<file path="src/rtl/hex_scroll_marquee_if.sv">
// Control, message-write and display signals of the scrolling marquee.
// The master modport drives controls and writes; the slave modport is the marquee itself.
interface hex_scroll_marquee_if #(
  parameter int NUM_DIGITS = 4,
  parameter int MSG_LEN    = 8
);
  localparam int POS_W = (MSG_LEN > 1) ? $clog2(MSG_LEN) : 1;

  logic                    run;
  logic                    dir;
  logic                    step;
  logic                    wr_en;
  logic [4:0]              wr_addr;
  logic [4:0]              wr_data;
  logic [NUM_DIGITS*7-1:0] hex;
  logic [POS_W-1:0]        pos;
  logic                    wrap;

  modport master (
    output run, dir, step, wr_en, wr_addr, wr_data,
    input  hex, pos, wrap
  );

  modport slave (
    input  run, dir, step, wr_en, wr_addr, wr_data,
    output hex, pos, wrap
  );
endinterface

</file>
<file path="src/rtl/hex_scroll_marquee.sv">
// Scrolling-message driver for a bank of active-low seven-segment digits.
// A writable glyph message is windowed by pos, which steps on a prescaled tick or a manual pulse.
module hex_scroll_marquee #(
  parameter int NUM_DIGITS = 4,
  parameter int MSG_LEN    = 8,
  parameter int TICK_DIV   = 50000000
) (
  input logic                 clk,
  input logic                 rst,
  hex_scroll_marquee_if.slave bus
);

  localparam int               POS_W       = (MSG_LEN > 1) ? $clog2(MSG_LEN) : 1;
  localparam int               CNT_W       = $clog2(TICK_DIV);
  localparam logic [POS_W-1:0] POS_MAX     = POS_W'(MSG_LEN - 1);
  localparam logic [CNT_W-1:0] CNT_MAX     = CNT_W'(TICK_DIV - 1);
  localparam logic [4:0]       GLYPH_BLANK = 5'h10;

  // Segment order {g,f,e,d,c,b,a}, active low.
  function automatic logic [6:0] glyph_to_seg(input logic [4:0] glyph);
    logic [6:0] seg;
    case (glyph)
      5'h00:   seg = 7'b1000000;
      5'h01:   seg = 7'b1111001;
      5'h02:   seg = 7'b0100100;
      5'h03:   seg = 7'b0110000;
      5'h04:   seg = 7'b0011001;
      5'h05:   seg = 7'b0010010;
      5'h06:   seg = 7'b0000010;
      5'h07:   seg = 7'b1111000;
      5'h08:   seg = 7'b0000000;
      5'h09:   seg = 7'b0010000;
      5'h0A:   seg = 7'b0001000;
      5'h0B:   seg = 7'b0000011;
      5'h0C:   seg = 7'b1000110;
      5'h0D:   seg = 7'b0100001;
      5'h0E:   seg = 7'b0000110;
      5'h0F:   seg = 7'b0001110;
      5'h11:   seg = 7'b0111111;
      5'h12:   seg = 7'b0101111;
      5'h13:   seg = 7'b0101011;
      5'h14:   seg = 7'b0100011;
      5'h15:   seg = 7'b0001100;
      5'h16:   seg = 7'b1000111;
      5'h17:   seg = 7'b0001001;
      default: seg = 7'b1111111;
    endcase
    return seg;
  endfunction

  logic [CNT_W-1:0]        cnt_q, cnt_d;
  logic [POS_W-1:0]        pos_q, pos_d;
  logic                    wrap_q, wrap_d;
  logic [4:0]              msg_q [MSG_LEN];
  logic [4:0]              msg_d [MSG_LEN];
  logic [NUM_DIGITS*7-1:0] hex_q, hex_d;
  logic                    tick;
  logic                    adv;
  logic [5:0]              win_idx   [NUM_DIGITS];
  logic [4:0]              win_glyph [NUM_DIGITS];

  // Prescaler is parked at zero while paused so a resume waits a full period.
  always_comb begin
    tick   = bus.run && (cnt_q == CNT_MAX);
    adv    = bus.run ? tick : bus.step;
    cnt_d  = (bus.run && !tick) ? cnt_q + 1'b1 : '0;
    pos_d  = pos_q;
    wrap_d = 1'b0;
    if (adv) begin
      if (bus.dir) begin
        if (pos_q == '0) begin
          pos_d  = POS_MAX;
          wrap_d = 1'b1;
        end else begin
          pos_d  = pos_q - 1'b1;
        end
      end else begin
        if (pos_q == POS_MAX) begin
          pos_d  = '0;
          wrap_d = 1'b1;
        end else begin
          pos_d  = pos_q + 1'b1;
        end
      end
    end
  end

  // Out-of-range addresses match no entry, so those writes fall away.
  always_comb begin
    msg_d = msg_q;
    for (int i = 0; i < MSG_LEN; i++) begin
      if (bus.wr_en && (bus.wr_addr == 5'(i))) msg_d[i] = bus.wr_data;
    end
  end

  // Digit k shows msg[(pos + NUM_DIGITS-1-k) mod MSG_LEN]; the sum is below 2*MSG_LEN.
  always_comb begin
    hex_d = '1;
    for (int k = 0; k < NUM_DIGITS; k++) begin
      win_idx[k] = 6'(pos_q) + 6'(NUM_DIGITS - 1 - k);
      if (win_idx[k] >= 6'(MSG_LEN)) win_idx[k] = win_idx[k] - 6'(MSG_LEN);
      win_glyph[k] = GLYPH_BLANK;
      for (int i = 0; i < MSG_LEN; i++) begin
        if (win_idx[k] == 6'(i)) win_glyph[k] = msg_q[i];
      end
      hex_d[7*k +: 7] = glyph_to_seg(win_glyph[k]);
    end
  end

  always_ff @(posedge clk) begin
    if (rst) begin
      cnt_q  <= '0;
      pos_q  <= '0;
      wrap_q <= 1'b0;
      hex_q  <= '1;
      for (int i = 0; i < MSG_LEN; i++) msg_q[i] <= GLYPH_BLANK;
    end else begin
      cnt_q  <= cnt_d;
      pos_q  <= pos_d;
      wrap_q <= wrap_d;
      hex_q  <= hex_d;
      msg_q  <= msg_d;
    end
  end

  assign bus.hex  = hex_q;
  assign bus.pos  = pos_q;
  assign bus.wrap = wrap_q;

endmodule

</file>
<file path="src/flat_wrapper.sv">
// flat-port wrapper written by rule: the top's interface ports become plain ports
module hex_scroll_marquee_flat 
#(
  parameter int NUM_DIGITS = 4,
  parameter int MSG_LEN    = 8,
  parameter int TICK_DIV   = 50000000
)
  (clk, rst, bus_run, bus_dir, bus_step, bus_wr_en, bus_wr_addr, bus_wr_data, bus_hex, bus_pos, bus_wrap);
  hex_scroll_marquee_if #(.NUM_DIGITS(NUM_DIGITS), .MSG_LEN(MSG_LEN)) bus_i ();
  input logic clk;
  input logic rst;
  input wire logic [$bits(bus_i.run)-1:0] bus_run;
  input wire logic [$bits(bus_i.dir)-1:0] bus_dir;
  input wire logic [$bits(bus_i.step)-1:0] bus_step;
  input wire logic [$bits(bus_i.wr_en)-1:0] bus_wr_en;
  input wire logic [$bits(bus_i.wr_addr)-1:0] bus_wr_addr;
  input wire logic [$bits(bus_i.wr_data)-1:0] bus_wr_data;
  output wire logic [$bits(bus_i.hex)-1:0] bus_hex;
  output wire logic [$bits(bus_i.pos)-1:0] bus_pos;
  output wire logic [$bits(bus_i.wrap)-1:0] bus_wrap;
  assign bus_i.run = bus_run;
  assign bus_i.dir = bus_dir;
  assign bus_i.step = bus_step;
  assign bus_i.wr_en = bus_wr_en;
  assign bus_i.wr_addr = bus_wr_addr;
  assign bus_i.wr_data = bus_wr_data;
  assign bus_hex = bus_i.hex;
  assign bus_pos = bus_i.pos;
  assign bus_wrap = bus_i.wrap;
  hex_scroll_marquee #(.NUM_DIGITS(NUM_DIGITS), .MSG_LEN(MSG_LEN), .TICK_DIV(TICK_DIV)) u_core (.clk(clk), .rst(rst), .bus(bus_i));
endmodule
</file>
<file path="config.mk">
export PLATFORM = asap7
export DESIGN_NAME = hex_scroll_marquee_flat
export DESIGN_NICKNAME = d
export VERILOG_FILES = /design/src/rtl/hex_scroll_marquee_if.sv /design/src/rtl/hex_scroll_marquee.sv /design/src/flat_wrapper.sv
export SDC_FILE = /design/constraint.sdc
export NUM_CORES = 1
export LEC_CHECK = 0
export ABC_AREA = 0
export BUFFER_PORTS_ARGS = -buffer_cell BUFx2_ASAP7_75t_R
export CORE_UTILIZATION = 51
export CORNER = WC
export DETAILED_ROUTE_END_ITERATION = 7
export PLACE_DENSITY = 0.71
export SLEW_MARGIN = 0
export SYNTH_ARGS = -nofsm -noshare
export SYNTH_HDL_FRONTEND = slang
export SYNTH_SLANG_ARGS = --single-unit
</file>
<file path="constraint.sdc">
# times in ps, capacitances in fF
create_clock -name clk -period 700 [get_ports clk]
set_input_delay 210 -clock clk [delete_from_list [all_inputs] [get_ports clk]]
set_output_delay 210 -clock clk [all_outputs]
set_load 5 [all_outputs]
</file>
Word level (Yosys, flattened, before mapping)
Memories as Yosys holds them, arrays and structs flattened. A register that Yosys moved wholly into a read port is not among the register bits.
Cells that the tools add are included.
W data, S select, Z words.
{"block": "classes", "n_lt_le_gt_ge": 4, "addsub": 10, "mux": 43, "multipliers": 0, "div": 0, "bitwise": 2, "n_shift": 0, "n_eq_ne": 37, "reduce_logical": 19}
{"cell": "$mux W5", "n": 32}
{"cell": "$eq A6 B3 Y1 const B", "n": 16}
{"cell": "$eq A6 B2 Y1 const B", "n": 8}
{"cell": "$add A26 B1 Y26 const B", "n": 1}
{"cell": "$eq A26 B26 Y1 const B", "n": 1}
{"cell": "$eq A6 B1 Y1 const B", "n": 4}
{"cell": "$logic_not A6 Y1", "n": 4}
{"cell": "$mux W6", "n": 4}
{"cell": "$eq A5 B3 Y1 const B", "n": 4}
{"cell": "$ge A6 B4 Y1 const B", "n": 3}
{"cell": "$sub A6 B4 Y6 const B", "n": 3}
{"cell": "$eq A5 B2 Y1 const B", "n": 2}
{"cell": "$logic_and A1 B1 Y1", "n": 10}
{"cell": "$mux W3", "n": 3}
{"cell": "$add A3 B2 Y4 const B", "n": 2}
{"cell": "$eq A5 B1 Y1 const B", "n": 1}
{"cell": "$logic_not A5 Y1", "n": 1}
{"cell": "$sub A3 B4 Y5 const B", "n": 1}
{"cell": "$add A3 B1 Y4 const B", "n": 1}
{"cell": "$ge A3 B4 Y1 const B", "n": 1}
{"cell": "$mux W1", "n": 4}
{"cell": "$reduce_or A2 Y1", "n": 2}
{"cell": "$add A3 B1 Y3 const B", "n": 1}
{"cell": "$eq A3 B3 Y1 const B", "n": 1}
{"cell": "4 further kinds", "n": 5}
{"block": "word_totals", "latchBits": 0, "memories": 4, "rom_bits": 896, "reg_bits": 70, "out_inout_bits": 32, "input_bits": 16, "mem_bits_rw": 0}
{"name": "(no name shown)", "words": 32, "word_bits": 7, "rd": 1, "rd_ports_with_merged_regs": 1, "write_ports": 0, "line_no": "hex_scroll_marquee.sv:22", "source": "case (glyph)"}
{"name": "(no name shown)", "words": 32, "word_bits": 7, "rd": 1, "rd_ports_with_merged_regs": 1, "write_ports": 0, "line_no": "hex_scroll_marquee.sv:22"}
{"name": "(no name shown)", "words": 32, "word_bits": 7, "rd": 1, "rd_ports_with_merged_regs": 1, "write_ports": 0, "line_no": "hex_scroll_marquee.sv:22"}
{"name": "(no name shown)", "words": 32, "word_bits": 7, "rd": 1, "rd_ports_with_merged_regs": 1, "write_ports": 0, "line_no": "hex_scroll_marquee.sv:22"}

Depth between registers and ports, before layout
Gate-level depths: netlist of the first run.
{"block": "logic_depth", "depth_word": 12, "depth_mapped": 10}

Worst setup path after synthesis of the first run
Ideal clock, no wire load.
{"block": "synth_path", "path_kind": "reg-to-reg", "from": "register u_core.cnt_q[0]", "to": "register u_core.cnt_q[25]", "required_time_ps": 671.9, "t_arrival_ps": 574.6, "path_slack_ps": 97.2, "path_stages_with_launch": 8, "cell_sequence": "DFFHQNx1 > OR5x1 > OR5x1 > OR4x1 > OR4x1 > OR3x1 > XOR2x2 > AND2x2"}
{"block": "synth_between", "elab_chain_len": 6, "elab_cells_between_ends": 7, "classes_between": "1 x add/sub; 1 x eq/ne; 1 x bitwise; 4 x reduce/logical"}
{"element": "from (decl)", "line_no": "hex_scroll_marquee.sv:51", "source": "logic [CNT_W-1:0] cnt_q, cnt_d;"}
{"element": "from (signal assigned)", "line_no": "hex_scroll_marquee.sv:118", "source": "cnt_q <= cnt_d;"}
{"element": "branches (longest 6 deep; another with $add A26 B1 Y26)"}
Several ways; the timed one is not identified.
A chain may end at the register's enable or synchronous reset.

Worst setup path in the final report of the first run
{"block": "layout_path", "from": "register u_core.pos_q[1] (netlist: u_core.bus.pos[1])", "to": "output port bus_pos[1]"}
{"element": "from (decl)", "line_no": "hex_scroll_marquee.sv:52", "source": "logic [POS_W-1:0] pos_q, pos_d;"}
{"element": "from (signal assigned)", "line_no": "hex_scroll_marquee.sv:119", "source": "pos_q <= pos_d;"}
{"element": "to (decl)", "line_no": "flat_wrapper.sv:19", "source": "output wire logic [$bits(bus_i.pos)-1:0] bus_pos;"}
No word-level cell between the ends.

==> flow_summary.yaml, run 1 <==
outcome:
  status: "completed"
worst_setup_path:
  worstPathArrival_ps: 477
  cp-endpoint: "bus_pos[1]"
  path_max_fanout: 12
  reg2reg_depth: 7
  cp.required_ps: 490
  startpoint: "u_core.bus.pos[1]"
  r2r_end: "u_core.cnt_q[25]"
  cp-start-kind: "register"
  criticalPathCategory: "reg -> out"
  timing.rr.start: "u_core.cnt_q[0]"
  rrSetupSlack_ps: 55
  worst_setup_path_end_kind: "primary output"
drt:
  dr.first_iter.drc_count: 231
  dr.pass1.iters: 4
  ant_nets: 0
  vias_per_cell: 8.06
  vias: 7726
  wirelength_um: 2070
  drc: 0
  wire_per_inst_um: 2.16
cts:
  cts-root-buf: "BUFx4"
  htree_num_levels: 3
  path_clk_slew_ps: 53
  cts_buffers: 9
  cts.sinks: 98
  postCtsHoldBufs: 0
  clk_path_buf_depth: 2
  clk_latency_ps: 104
  cts_tree: "done"
  cts_resized: 0
  post-cts-setup-buffers: 0
floorplan:
  core-area_um2: 193
  fp.dieW_um: 16.1
  initial_utilization_pct: 52.2
  die_y_um: 16.1
  placementRows: 51
  io_pins: 48
  die_area_um2: 258
flow_run:
  drv_cap: 0
sta:
  rsz0062_at_grt: "no"
  finalSetupViolations: 0
  maxSlewViolCount: 0
  finalHoldViolCount: 0
  period_needed_ps: 687
  worst_pin_slew_ps: 263
  max-slew-margin-rel_pct: 17.8
  setup_tns_ps: 0
  timing.final.crit_share_pct: 98.1
  max_clock_freq_mhz: 1460
  clock_skew_ps: 9.33
global_routing:
  grt_pass1_wl_um: 3300
  grt_pass1_vias: 6722
  grt_overflow_total: 0
  grt_usage_pct: 9.55
  grt_max_degree: 48
power:
  totalPowerFinal_mw: 0.298
  leakage_nw: 1370
  ir_drop_mv: 1.05
  p_per_area_nw_per_um2: 2850
placed_design:
  gp_congestion: 0.656
  dp_hpwl_um: 1550
  io_buffer_count: 47
synthesis:
  synth_warnings: 1
  ys_top_cells_by_area: "DFFHQNx1, NAND2x1, BUFx2, AO21x1, OA211x2"
  syn_nets: 886
  ys_top_cells_by_count: "NAND2x1, DFFHQNx1, BUFx2, AO21x1, INVx1"
  mappedNetlistArea_um2: 101
  yosysTopAreaCell: "DFFHQNx1"
  synth-async-reset-ratio_pct: 0
  ys.flop_type: "DFFHQNx1"
  synth_most_common_cell: "NAND2x1"
  synth.distinct_cells: 37
  yosysSeqAreaShare_pct: 28.3
  avgSynthCellArea_um2: 0.116
  netlist_instances: 870
  synth_top_area_share_pct: 28.3
  ys_seq_elements: 98
cells_and_area:
  multi_input_area_um2: 62.8
  drive_gt1_share_pct: 31.9
  register_area_um2: 28.6
  syn_to_final_growth_pct: 3.52
  final_nets: 867
  nFillCells: 1001
  n_antenna_cell: 0
hold_path:
  hold_path_class: "reg -> reg"
-- report_power, final --
group	switching, mW	internal, mW	total (mW)
combinational	0.0442	0.0322	0.0775
clock	0.0537	0.0259	0.0795
sequential	0.00321	0.137	0.141
total	0.101	0.195	0.298
-- worst min path at each step --
stage                          start                to  slack [ps]  cells past startpoint
finish              u_core.cnt_q[21]  u_core.cnt_q[21]          84                      1
global placement    u_core.cnt_q[21]  u_core.cnt_q[21]          83                      1
detailed placement  u_core.cnt_q[21]  u_core.cnt_q[21]          84                      1
floorplan           u_core.cnt_q[21]  u_core.cnt_q[21]          79                      1
global route        u_core.cnt_q[21]  u_core.cnt_q[21]          89                      1
CTS                 u_core.cnt_q[21]  u_core.cnt_q[21]          84                      1
-- registers in the layout, indices dropped and copies added (netlist names) --
signal / flops
u_core.bus.hex: 28
u_core.cnt_q: 26
u_core.bus.pos: 3
u_core.msg_q: 40
u_core.bus.wrap: 1
-- kinds of logic after synthesis --
family / count (synthesis) / synth area share, %
AND/OR/NAND/NOR: 366 / 33.0
flip-flops: 98 / 28.3
buffers and inverters: 156 / 9.46
AO/OA/AOI/OAI: 238 / 27.3
XOR/XNOR: 12 / 1.91
-- per-stage QoR --
step                util (%)  hold slack [ps]  setup WS, ps  cell area, µm²  instances
global route            54.0             89.0          1.10             104        958
floorplan                  -             79.2          97.2             101        870
global placement        52.7             83.2          79.7             102        942
finish                  54.0             83.9          13.3             104        958
CTS                     54.0             83.8          19.6             104        958
detailed placement      52.7             84.3          71.6             102        942
-- metal layers --
metal | share of wire (%) | GRT usage [%] | wire length [µm]
M5 | 2.3 | 2.11 | 48
M6 | 0 | 0 | 0
M3 | 47 | 18.4 | 976
M7 | 0 | 0 | 0
M2 | 40 | 23.4 | 822
M4 | 11 | 2.58 | 223
-- worst max-delay path: stages, from the launching register on --
cell and delay (ps):
DFFHQNx2 139, INVx1 88, BUFx2 82, BUFx2 61
-- layout by cell type (no fill, tap or decap), types with 2 or more instances in the layout --
| master | count |
|---|---|
| AND2x2 | 58 |
| AND3x1 | 39 |
| AND4x1 | 12 |
| AO211x2 | 2 |
| AO21x1 | 75 |
| AO221x1 | 17 |
| AO22x1 | 5 |
| AO31x2 | 2 |
| AO32x1 | 11 |
| AOI21x1 | 6 |
| AOI221x1 | 4 |
| AOI22x1 | 6 |
| BUFx2 | 59 |
| BUFx3 | 3 |
| BUFx4 | 9 |
| CKINVDCx8 | 3 |
| DFFHQNx1 | 95 |
| DFFHQNx2 | 3 |
| INVx1 | 61 |
| INVx2 | 2 |
| INVx5 | 3 |
| NAND2x1 | 113 |
| NOR2x1 | 27 |
| NOR3x1 | 7 |
| OA211x2 | 50 |
| OA21x2 | 23 |
| OA222x2 | 3 |
| OA22x2 | 6 |
| OAI21x1 | 16 |
| OAI22x1 | 8 |
| OR2x2 | 29 |
| OR3x1 | 51 |
| OR4x1 | 23 |
| OR5x1 | 5 |
| XNOR2x2 | 7 |
| XOR2x2 | 5 |
-- final cells by class --
class	count	area share, %
clock buffers	9	0.879
clock inverters	7	1.60
inverters	63	2.66
multi-input cells	616	60.1
flip-flops and latches	98	27.4
well taps	102	2.85
repair buffers	63	4.51
(Power assumes the default switching activity.)
==> run 2: changes to the inputs <==
clock period = 800 ps   (was 700 ps; I/O delays follow)
==> flow_summary.yaml, run 2 (same netlist as run 1, synthesis figures left out) <==
placed_design:
  dpl_worst_slack_ps: 161
  dp.cells: 937
  gp_congestion: 0.607
  dp_hpwl_um: 1550
  io_buffer_count: 47
power:
  p_per_area_nw_per_um2: 2560
  ir_drop_mv: 0.958
  leakage_nw: 1370
  totalPowerFinal_mw: 0.267
cells_and_area:
  drive_gt1_share_pct: 31.5
  largest_reg_flops: 40
  final_cells: 953
  syn_to_final_growth_pct: 3.48
  final_cell_mix: "NAND2x1, DFFHQNx1, AO21x1"
  final_nets: 862
  regMostFlops: "u_core.msg_q"
  n_antenna_cell: 0
  layout_commonest_cell: "NAND2x1"
  final_util_pct: 54.0
worst_setup_path:
  reg2reg_depth: 7
  cp-start-kind: "register"
  cp.required_ps: 560
  criticalPathCategory: "reg -> out"
  r2r_end: "u_core.bus.hex[15]"
  worst_setup_path_end_kind: "primary output"
  worstPathArrival_ps: 452
  timing.rr.start: "u_core.bus.pos[2]"
  path_max_fanout: 13
  rrSetupSlack_ps: 138
cts:
  cts_buffers: 9
  clk_latency_ps: 104
  cts_resized: 0
  cts.sinks: 98
  post-cts-setup-buffers: 0
  cts_tree: "done"
  clk_path_buf_depth: 2
  cts-root-buf: "BUFx4"
  path_clk_slew_ps: 54
  postCtsHoldBufs: 0
  htree_num_levels: 3
drt:
  m2_length_um: 875
  m3WireLength_um: 1010
  dr.pass1.iters: 4
  vias_per_cell: 8.09
  wire_per_inst_um: 2.22
  wirelength_um: 2120
  vias: 7714
  dr.first_iter.drc_count: 248
  ant_nets: 0
  m4WireLength_um: 187
  drc: 0
sta:
  finalSetupViolations: 0
  fin_ws_ps: 108
  period_needed_ps: 692
  worst_pin_slew_ps: 282
  rsz0062_at_grt: "no"
  clock_skew_ps: 9.09
  max_clock_freq_mhz: 1440
  timing.final.crit_share_pct: 86.5
  finalHoldViolCount: 0
  maxSlewViolCount: 0
  setup_tns_ps: 0
  max-slew-margin-rel_pct: 11.9
global_routing:
  grt_pass1_vias: 6754
  grt_max_degree: 48
  grt_usage_pct: 9.65
  grt_pass1_wl_um: 3330
  grt_overflow_total: 0
flow_run:
  drv_cap: 0
floorplan:
  placementRows: 51
  io_pins: 48
  die_y_um: 16.1
  initial_utilization_pct: 52.2
  die_area_um2: 258
  core-area_um2: 193
  fp.dieW_um: 16.1
hold_path:
  holdPathEnd: "u_core.cnt_q[21]"
  min_path_cells: 1
  hold_path_class: "reg -> reg"
  hold_start: "u_core.cnt_q[21]"
outcome:
  status: "completed"
## run 2: cell types whose count changed in the layout (fill, tap and decap cells not counted), sizes merged
cell  before  now
BUF       72   68
INV       66   65
## run 2: layout make-up
cell class	instances	area, µm²
clock buffer	10	1.36
clock inverter	6	1.59
fill	1002	88.9
inverter	63	2.78
multi-input combinational	616	62.8
sequential	98	28.6
tap	102	2.97
timing repair buffer	58	4.32
## run 2: stage by stage
step,cell area [µm²],hold WS [ps]
6_report,104,83.7
5_1_grt,104,86.9
4_1_cts,104,83.8
3_5_place_dp,102,84.2
3_3_place_gp,102,83.6
2_1_floorplan,101,79.2
## run 2: how the worst max path moves through the flow
stage	from	end	slack, ps
6_report	u_core.bus.pos[1]	bus_pos[1]	108
5_1_grt	u_core.bus.pos[1]	bus_pos[1]	91
4_1_cts	u_core.bus.pos[1]	bus_pos[1]	109
3_5_place_dp	u_core.bus.pos[0]	u_core.bus.hex[24]	161
3_3_place_gp	u_core.bus.pos[2]	u_core.bus.hex[24]	172
2_1_floorplan	u_core.cnt_q[0]	u_core.cnt_q[25]	197
## run 2: worst max-delay path, cell delays in order, from the launching register on
cell and delay (ps):
DFFHQNx2 140, INVx1 88, BUFx2 70, BUFx2 51
## run 2: where the power goes
| part | internal (mW) | total (mW) | switching (mW) |
|---|---|---|---|
| sequential | 0.120 | 0.123 | 0.00261 |
| clock | 0.0309 | 0.0764 | 0.0454 |
| combinational | 0.0280 | 0.0678 | 0.0388 |
## run 2: per-layer routing
layer	part of all wire, %	global-route usage [%]	vias up
M1	-	-	2995
M2	41	24.0	4227
M3	48	18.7	446
M4	8.8	2.11	46
M5	1.8	2.11	0
M6	0	0	0
M7	0	0	-
==> run 3: changes to the inputs <==
PLACE_DENSITY = 0.81   (was 0.71)
==> flow_summary.yaml, run 3 (same netlist as run 1, synthesis figures left out) <==
cts:
  cts_buffers: 9
  post-cts-setup-buffers: 0
  htree_num_levels: 3
  cts_tree: "done"
  cts-root-buf: "BUFx4"
  postCtsHoldBufs: 0
  clk_path_buf_depth: 2
  cts.sinks: 98
  clk_latency_ps: 100
  path_clk_slew_ps: 47
  cts_resized: 0
cells_and_area:
  final_cells: 949
  syn_to_final_growth_pct: 2.15
  final_cell_mix: "NAND2x1, DFFHQNx1, AO21x1"
  final_nets: 858
  drive_gt1_share_pct: 31.2
  nFillCells: 1005
  n_antenna_cell: 0
  largest_reg_flops: 40
  regMostFlops: "u_core.msg_q"
  layout_commonest_cell: "NAND2x1"
floorplan:
  fp.dieW_um: 16.1
  die_y_um: 16.1
  io_pins: 48
  core-area_um2: 193
  placementRows: 51
  die_area_um2: 258
  initial_utilization_pct: 52.2
sta:
  max_clock_freq_mhz: 1460
  finalSetupViolations: 0
  worst_pin_slew_ps: 262
  period_needed_ps: 684
  finalHoldViolCount: 0
  rsz0062_at_grt: "no"
  clock_skew_ps: 10.1
  maxSlewViolCount: 0
  setup_tns_ps: 0
  timing.final.crit_share_pct: 85.5
  max-slew-margin-rel_pct: 18.0
placed_design:
  io_buffer_count: 47
  gp_congestion: 0.620
  dp.cells: 933
  dp_hpwl_um: 1450
global_routing:
  grtUsagem4_pct: 1.96
  m3_usage_pct: 17.3
  grt_max_degree: 54
  grt_pass1_wl_um: 3170
  grt_overflow_total: 0
  use_m2_pct: 23.2
  grt_usage_pct: 9.18
  grt-busiest-layer: "M2"
  grt_pass1_vias: 6580
outcome:
  status: "completed"
worst_setup_path:
  path_max_fanout: 12
  cp.required_ps: 560
  rrSetupSlack_ps: 132
  critPathSlowestCell: "DFFHQNx2"
  cpMostUsedCell: "BUFx2"
  cp_slowest_stage_delay_ps: 122
  worst_setup_path_end_kind: "primary output"
  cp-start-kind: "register"
  worstPathArrival_ps: 444
  criticalPathCategory: "reg -> out"
  crit_chain: "INVx1, BUFx2, BUFx2"
power:
  ir_drop_mv: 0.888
  p_per_area_nw_per_um2: 2480
  p_clk_share_pct: 25.7
  power_frac_comb_pct: 26.3
  p_sw_share_pct: 32.1
  leakage_nw: 1360
  p_switching_mw: 0.0822
  p_seq_share_pct: 48.0
  p_int_mw: 0.172
drt:
  wirelength_um: 2010
  vias: 7650
  vias_per_cell: 8.06
  drc: 0
  wire_per_inst_um: 2.12
  dr.pass1.iters: 4
  dr.first_iter.drc_count: 262
  ant_nets: 0
hold_path:
  hold_path_class: "reg -> reg"
flow_run:
  drv_cap: 0
[run 3: changes by cell type in the layout (fill, tap and decap cells not counted)]
cell,before,now
BUFx24,1,0
BUFx10,0,1
CKINVDCx9p33,1,0
BUFx6f,1,0
CKINVDCx8,0,1
CKINVDCx6p67,1,0
INVx5,0,2
BUFx2,56,52
BUFx3,1,2
CKINVDCx5p33,2,0
BUFx5,0,1
[run 3: power by group through the flow]
stage | sequential, mW | clock, mW | combinational [mW]
2_1_floorplan | 0.127 | 0 | 0.0590
3_3_place_gp | 0.128 | 0 | 0.0664
3_5_place_dp | 0.128 | 0 | 0.0668
4_1_cts | 0.123 | 0.0666 | 0.0669
5_1_grt | 0.123 | 0.0703 | 0.0701
6_report | 0.123 | 0.0657 | 0.0674
[run 3: final cells by class]
type / count / area (µm²) / area share [%]
Multi-Input combinational cell: 616 / 62.8 / 60.9
Clock inverter: 5 / 0.714 / 0.693
Sequential cell: 98 / 28.6 / 27.8
Tap cell: 102 / 2.97 / 2.88
Inverter: 63 / 2.78 / 2.70
Timing Repair Buffer: 54 / 4.01 / 3.89
Clock buffer: 11 / 1.20 / 1.16
[run 3: worst max-delay path, delay by kind of cell, from the launching register on]
family | cells | cell delay, ps
flops | 1 | 121
buf+inv | 3 | 219
[run 3: per-layer routing]
layer  up-vias  routed length [µm]
M7           -                   0
M6           0                   0
M2        4071                 795
M1        2987                   -
M5           0                  45
M3         546                 948
M4          46                 220
[run 3: through the flow]
stage / total power, mW / utilization (%) / setup WS (ps) / hold slack, ps / cell area (µm²)
floorplan: 0.186 / - / 197 / 79.2 / 101
global placement: 0.194 / 52.3 / 162 / 84.0 / 101
detailed placement: 0.195 / 52.3 / 156 / 83.7 / 101
CTS: 0.256 / 53.3 / 120 / 83.6 / 103
global route: 0.263 / 53.3 / 104 / 85.6 / 103
finish: 0.256 / 53.3 / 116 / 83.6 / 103
[run 3: final timing paths]
| kind | start | to | cells after the start |
|---|---|---|---|
| hold reg to reg | u_core.cnt_q[21] | u_core.cnt_q[21] | 1 |
| hold / removal | u_core.cnt_q[21] | u_core.cnt_q[21] | 1 |
| setup reg to reg | u_core.bus.pos[2] | u_core.bus.hex[15] | 7 |
| setup / recovery | u_core.bus.pos[2] | bus_pos[2] | 3 |
